File: src/rtl/apb_master.sv
// APB initiator: decodes a single-outstanding core request onto one of four
// APB slots and runs the SETUP/ACCESS handshake with optional timeout.
module apb_master #(
  parameter logic [31:0] BASE_ADDR = 32'h1000_0000,
  parameter int unsigned TIMEOUT   = 16
) (
  input  logic        PCLK,
  input  logic        PRESET,
  // core side
  input  logic        transfer,
  input  logic        write,
  input  logic [31:0] addr,
  input  logic [31:0] wdata,
  output logic [31:0] rdata,
  output logic        ready,
  output logic        err,
  // APB side
  output logic [31:0] PADDR,
  output logic        PWRITE,
  output logic [31:0] PWDATA,
  output logic        PENABLE,
  output logic [3:0]  PSEL,
  input  logic [31:0] PRDATA0,
  input  logic [31:0] PRDATA1,
  input  logic [31:0] PRDATA2,
  input  logic [31:0] PRDATA3,
  input  logic        PREADY0,
  input  logic        PREADY1,
  input  logic        PREADY2,
  input  logic        PREADY3
);

  localparam int unsigned CNT_W = (TIMEOUT > 0) ? $clog2(TIMEOUT + 1) : 1;
  localparam logic [CNT_W-1:0] CNT_LAST = (TIMEOUT > 0) ? CNT_W'(TIMEOUT - 1) : '0;

  typedef enum logic [1:0] {
    S_IDLE   = 2'd0,
    S_SETUP  = 2'd1,
    S_ACCESS = 2'd2
  } state_e;

  state_e           state_q, state_d;
  logic [31:0]      paddr_q, paddr_d;
  logic             pwrite_q, pwrite_d;
  logic [31:0]      pwdata_q, pwdata_d;
  logic [3:0]       psel_q, psel_d;
  logic             penable_q, penable_d;
  logic [1:0]       slot_q, slot_d;
  logic             hit_q, hit_d;
  logic [CNT_W-1:0] cnt_q, cnt_d;
  logic             ready_q, ready_d;
  logic             err_q, err_d;
  logic [31:0]      rdata_q, rdata_d;

  // Address decode of the incoming request (only used while IDLE).
  logic       dec_hit;
  logic [1:0] dec_slot;

  assign dec_hit  = (addr[31:16] == BASE_ADDR[31:16]) && (addr[15:14] == 2'b00);
  assign dec_slot = addr[13:12];

  // Return path from the latched slot.
  logic [31:0] sel_prdata;
  logic        sel_pready;

  always_comb begin
    sel_prdata = PRDATA0;
    sel_pready = PREADY0;
    case (slot_q)
      2'd0: begin sel_prdata = PRDATA0; sel_pready = PREADY0; end
      2'd1: begin sel_prdata = PRDATA1; sel_pready = PREADY1; end
      2'd2: begin sel_prdata = PRDATA2; sel_pready = PREADY2; end
      2'd3: begin sel_prdata = PRDATA3; sel_pready = PREADY3; end
      default: ;
    endcase
  end

  logic timed_out;
  assign timed_out = (TIMEOUT != 0) && (cnt_q == CNT_LAST);

  always_comb begin
    // NOTE: every signal gets a default before the case so no path leaves one
    // unassigned; a missing default here would infer a latch.
    state_d   = state_q;
    paddr_d   = paddr_q;
    pwrite_d  = pwrite_q;
    pwdata_d  = pwdata_q;
    psel_d    = psel_q;
    penable_d = penable_q;
    slot_d    = slot_q;
    hit_d     = hit_q;
    cnt_d     = cnt_q;
    ready_d   = 1'b0;
    err_d     = err_q;
    rdata_d   = rdata_q;

    case (state_q)
      S_IDLE: begin
        if (transfer) begin
          paddr_d   = addr;
          pwrite_d  = write;
          pwdata_d  = wdata;
          slot_d    = dec_slot;
          hit_d     = dec_hit;
          psel_d    = dec_hit ? (4'b0001 << dec_slot) : 4'b0000;
          penable_d = 1'b0;
          state_d   = S_SETUP;
        end
      end

      S_SETUP: begin
        penable_d = 1'b1;
        cnt_d     = '0;
        state_d   = S_ACCESS;
      end

      S_ACCESS: begin
        if (cnt_q != '1) begin
          cnt_d = cnt_q + 1'b1;
        end
        // Miss, slave ready and timeout are mutually exclusive completions,
        // with slave ready taking precedence over a coincident timeout.
        if (!hit_q) begin
          ready_d = 1'b1;
          err_d   = 1'b1;
          rdata_d = '0;
        end else if (sel_pready) begin
          ready_d = 1'b1;
          err_d   = 1'b0;
          rdata_d = pwrite_q ? 32'h0 : sel_prdata;
        end else if (timed_out) begin
          ready_d = 1'b1;
          err_d   = 1'b1;
          rdata_d = '0;
        end
        if (ready_d) begin
          psel_d    = 4'b0000;
          penable_d = 1'b0;
          state_d   = S_IDLE;
        end
      end

      default: begin
        psel_d    = 4'b0000;
        penable_d = 1'b0;
        state_d   = S_IDLE;
      end
    endcase
  end

  // NOTE: state registers use non-blocking assignments so every flop samples
  // the pre-edge value of every other flop, independent of statement order.
  always_ff @(posedge PCLK or negedge PRESET) begin
    if (!PRESET) begin
      state_q   <= S_IDLE;
      paddr_q   <= '0;
      pwrite_q  <= 1'b0;
      pwdata_q  <= '0;
      psel_q    <= '0;
      penable_q <= 1'b0;
      slot_q    <= '0;
      hit_q     <= 1'b0;
      cnt_q     <= '0;
      ready_q   <= 1'b0;
      err_q     <= 1'b0;
      rdata_q   <= '0;
    end else begin
      state_q   <= state_d;
      paddr_q   <= paddr_d;
      pwrite_q  <= pwrite_d;
      pwdata_q  <= pwdata_d;
      psel_q    <= psel_d;
      penable_q <= penable_d;
      slot_q    <= slot_d;
      hit_q     <= hit_d;
      cnt_q     <= cnt_d;
      ready_q   <= ready_d;
      err_q     <= err_d;
      rdata_q   <= rdata_d;
    end
  end

  assign PADDR   = paddr_q;
  assign PWRITE  = pwrite_q;
  assign PWDATA  = pwdata_q;
  assign PSEL    = psel_q;
  assign PENABLE = penable_q;
  assign ready   = ready_q;
  assign err     = err_q;
  assign rdata   = rdata_q;

endmodule

File: config.mk
export PLATFORM = ihp-sg13g2
export DESIGN_NAME = apb_master
export DESIGN_NICKNAME = d
export VERILOG_FILES = /design/src/rtl/apb_master.sv
export SDC_FILE = /design/constraint.sdc
export NUM_CORES = 1
export LEC_CHECK = 0
export BUFFER_PORTS_ARGS = -buffer_cell sg13g2_buf_2
export CAP_MARGIN = 20
export CORE_UTILIZATION = 47
export CTS_CLUSTER_SIZE = 8
export DETAILED_ROUTE_END_ITERATION = 12
export HOLD_SLACK_MARGIN = 0.03
export MAX_ROUTING_LAYER = Metal4
export PLACE_DENSITY = 0.82
export SYNTH_ARGS = -nofsm -noshare
export SYNTH_HDL_FRONTEND = slang
export SYNTH_SLANG_ARGS = --single-unit
File: constraint.sdc
create_clock -name PCLK -period 1.2 [get_ports PCLK]
set_clock_uncertainty 0.05 [all_clocks]
set_input_delay 0 -clock PCLK [delete_from_list [all_inputs] [get_ports PCLK]]
set_output_delay 0 -clock PCLK [all_outputs]
set_load 0.1 [all_outputs]
### Yosys cells after proc, flatten, opt, wreduce, memory -nomap -nowiden

Index checks and enable logic that the tools add are counted.
W data, S select, Z words.

* $add $sub $neg: 1
* multiply operators: 0
* div/mod/pow operators: 0
* magnitude comparators: 0
* eq/ne operators: 12
* shift-type cells: 1
* mux-type cells: 26
* bitwise operators: 1
* reduce and logical (&&, ||, !) cells: 10

Operators with widths (count)
* $mux W32: 4
* $pmux W32 S4: 1
* $eq A16 B13 Y1 const B: 1
* $mux W4: 3
* $pmux W4 S3: 1
* $mux W1: 10
* $pmux W5 S2: 1
* $reduce_and A2 Y1: 4
* $eq A2 B2 Y1 const B: 3
* $logic_not A2 Y1: 3
* $ne A2 B2 Y1 const B: 3
* $pmux W2 S3: 1
* $add A5 B1 Y5 const B: 1
* $eq A5 B4 Y1 const B: 1
* $mux W5: 1
* $ne A5 B5 Y1 const B: 1
* $eq A2 B1 Y1 const B: 2
* $mux W2: 2
* $pmux W1 S4: 1
* $shl A1 B2 Y4 const A: 1
* $ne A3 B1 Y1 const B: 1
* $pmux W1 S3: 1
* $reduce_and A3 Y1: 1
* $reduce_bool A2 Y1: 1
* other kinds (2): 2

* register bits after elaboration: 114
* latch bits: 0
* bits in writable memories: 0
* bits in read-only memories: 0
* bits of input ports: 200
* output and inout bits: 104
* word-level logic and storage cells: 63
* memories: 0

### Longest topological paths before layout

* word-level depth: 7
* gate-level depth with buffers: 7
* depth with buffers taken out: 4

### Least setup slack after synthesis

OpenSTA, ideal clock, no wires.

* kind: reg-to-reg
* start point: register, netlist name PADDR[13]
* end point: register rdata_q[27] (netlist: rdata[27])
* library setup time: 0.123 ns
* arrival: 1.285 ns
* data required time: 1.027 ns
* path slack: -0.258 ns
* stages on the path, launching flop included: 6
* buffers on the path: 2
* clock period less this slack: 1.458 ns
* cell sequence: dfrbpq_1 -> buf_16 -> buf_1 -> mux4_1 -> nand2_2 -> o21ai_1

RTL lines
* to (signal assigned): line 179 `rdata_q <= rdata_d;`
* to (decl): line 53 `logic [31:0] rdata_q, rdata_d;`

==> impl_metrics.toml <==
[run_status]
outcome = "complete, but fails checks"
violations = "fanout limit"

[critical_path]
r2r-start = "PADDR[13]$_DFFE_PN0P_"
crit_path_end_kind = "register"
worstPathMaxFanout = 8
crit_required_ps = 1310
cp_cell_sequence = "buf_2, buf_2, mux4_1, nand2_2, o21ai_1"
cp.arrival_ps = 1300
start_kind = "register"
crit_slowest_cell = "mux4_1"
crit_top_cell = "buf_2"
crit_type = "register to register"
critPathMaxStageDelay_ps = 340
crit_path_start = "PADDR[13]$_DFFE_PN0P_"

[sta]
slew_headroom_pct = 89.9
timing.hold.ws_ps = 28.6
setup_viol = 0
hold_viol = 0
min_period_over_period_pct = 98.8
period_minus_slack_ps = 1190
maxSlewViolCount = 0
tightest_slew_ps = 252
drv_fanout = 1
setup_slack_ps = 14.5
timing.fmax_mhz = 843

[global_routing]
gr-total-overflow = 0
global_route.usage.total_pct = 18.6
antenna_found_initial = 0
grt_util_metal2_pct = 36.9
grt_max_degree = 17
grt_pass1_vias = 5681
use_metal3_pct = 17.2
grt_pass1_wl_um = 47000
use_metal4_pct = 1.96
top_usage_layer = "Metal2"

[synth]
syn_avg_cell_area_um2 = 24.2
synth.area.top_cells = "dfrbpq_1, mux4_1, mux2_1, o21ai_1, buf_8"
yosysTopAreaCell = "dfrbpq_1"
synth.distinct_cells = 28
yosysSeqAreaShare_pct = 55.7
synth_seq_cells = 111
synth_top_cell_area_share_pct = 55.7
ys_warn_count = 1
syn_area_um2 = 9760
syn_inst = 403
syn-num-nets = 603

[final_layout]
drive_gt1_share_pct = 39.8
n_fill_cell = 587
num_antenna_cells = 0
synthToLayoutAreaGrowth_pct = 68.1
layout.cells.most_common = "buf_2"
fin_nets = 1139
multi_input_area_um2 = 3620
layout_common_cells = "buf_2, dlygate4sd3_1, dfrbpq_1"
final_area_um2 = 16400
regArea_um2 = 5450

[detailed_routing]
routed_wl_um = 34900
drt-wirelength-per-cell_um = 36.7
vias_per_cell = 6.03
ant_nets = 0
drt-initial-drc-count = 479
vias = 5728
drtPass1Iterations = 4
post-route-drc-count = 0

[floorplan]
tap_cells = 0
start_util_pct = 48.6
fp.dieW_um = 179
die-area_um2 = 32100
fp.dieH_um = 179
boundaryPins = 304
coreArea_um2 = 20100
num_rows = 37

[placement]
routabilityCongestion = 0.743
io_buffers = 303
post-dp-hpwl_um = 21100
dpl_worst_slack_ps = -5.25
place_area_um2 = 12700

[clocking]
cts.sink_count = 111
root_buffer = "buf_8"
cts_buffers = 17
htree_levels = 4
ctsLongestPathBuffers = 2
cts_tree = "done"
clk_pin_slew_ps = 30
insertion_delay_ps = 290

[pwr]
switching_share_pct = 30.9
clkPwrFrac_pct = 23.1
ir_drop_mv = 21.0
combinationalPowerShare_pct = 33.7
pwr-share-seq_pct = 43.2
p_int_mw = 9.59
power.density_nw_per_um2 = 846
p_sw_mw = 4.28
p_leak_nw = 437

[worst_hold_path]
hold_class = "input pin to register"
hp-start = "PRDATA1[30]"

[job]
maxCapViolations = 0
registers in the layout, summed over array words and instances, names as in the netlist:
signal,count
PADDR,32
PENABLE,1
PSEL,4
PWDATA,32
PWRITE,1
cnt_q,5
err,1
hit_q,1
rdata,32
ready,1
state_q,1
layout make-up:
cell class	count	share of cell area, %
Clock buffer	29	5.10
Multi-Input combinational cell	220	22.0
Timing Repair Buffer	546	38.2
Sequential cell	111	33.2
Inverter	43	1.44
Clock inverter	1	0.0332
synthesized netlist by cell type:
cell and instances:
buf_16 1, nor4_1 2, nor3_1 5, nor2b_1 1, a21o_1 1, buf_8 10, nor2_1 3, mux4_1 33
inv_2 1, nand2_1 32, buf_4 9, mux2_1 66, buf_2 3, nor4_2 2, and3_1 1, nand3b_1 1
o21ai_1 38, dfrbpq_1 111, nand4_1 4, a22oi_1 1, a221oi_1 3, buf_1 6, a21oi_1 10, inv_1 42
a21oi_2 3, nand2_2 11, nand3_1 1, and4_1 2
metal layers:
metal   part of all wire, %  up-vias  routed length, um
Metal1                    -     2630                  -
Metal2                   55     2790              19100
Metal3                   37      308              12900
Metal4                  8.2        0               2850
Metal5                    0        -                  0
power groups by stage:
stage / Clock [mW] / Sequential (mW) / Combinational (mW)
2_1_floorplan: 0 / 7.89 / 1.33
3_3_place_gp: 0 / 5.99 / 4.12
3_5_place_dp: 0 / 6.00 / 4.17
4_1_cts: 3.23 / 5.97 / 4.50
5_1_grt: 3.39 / 6.04 / 4.81
6_report: 3.21 / 5.99 / 4.68
repair_timing:
| action | CTS | global route |
|---|---|---|
| setup endpoints to repair | 15 | 77 |
| hold endpoints to repair | 109 | 13 |
| resized for setup | 2 | 17 |
| hold buffers | 155 | 15 |
| pin swaps | 0 | 6 |
| setup buffers | 0 | 7 |
| gates cloned | 0 | 0 |
per-stage QoR:
stage	util, %	total power, mW	TNS [ps]	cells
global placement	63.1	10.1	0	743
detailed placement	63.1	10.2	-8.96	743
finish	81.7	13.9	0	950
global route	81.7	14.2	-178	950
floorplan	-	9.22	-1280	403
CTS	79.9	13.7	0	928
cells by family (layout without fill, tap and decap cells):
group | count (synthesis) | count (layout) | share of synthesized area [%]
DFF | 111 | 111 | 55.7
buffers and inverters | 72 | 619 | 7.36
and+or+nand+nor | 65 | 65 | 6.15
muxes | 99 | 99 | 25.2
AOI/OAI and AO/OA | 56 | 56 | 5.60
critical path: cells and delay by family, from the launching register on:
kind	cells	cell delay, ps
and+or+nand+nor	1	60
AOI/OAI and AO/OA	1	70
DFF	1	190
muxes	1	340
buffers and inverters	2	320
path summary, 6_finish.rpt:
check | cells past startpoint | slack, ps | end
max reg2reg | 5 | 10 | rdata[26]$_DFFE_PN0P_
min reg2reg | 2 | 250 | rdata[11]$_DFFE_PN0P_
max in group asynchronous | 4 | 390 | rdata[9]$_DFFE_PN0P_
min | 4 | 30 | rdata[30]$_DFFE_PN0P_
max | 5 | 10 | rdata[26]$_DFFE_PN0P_
min in group asynchronous | 2 | 260 | PWDATA[20]$_DFFE_PN0P_
No activity file was read; power rests on OpenSTA's default activity.
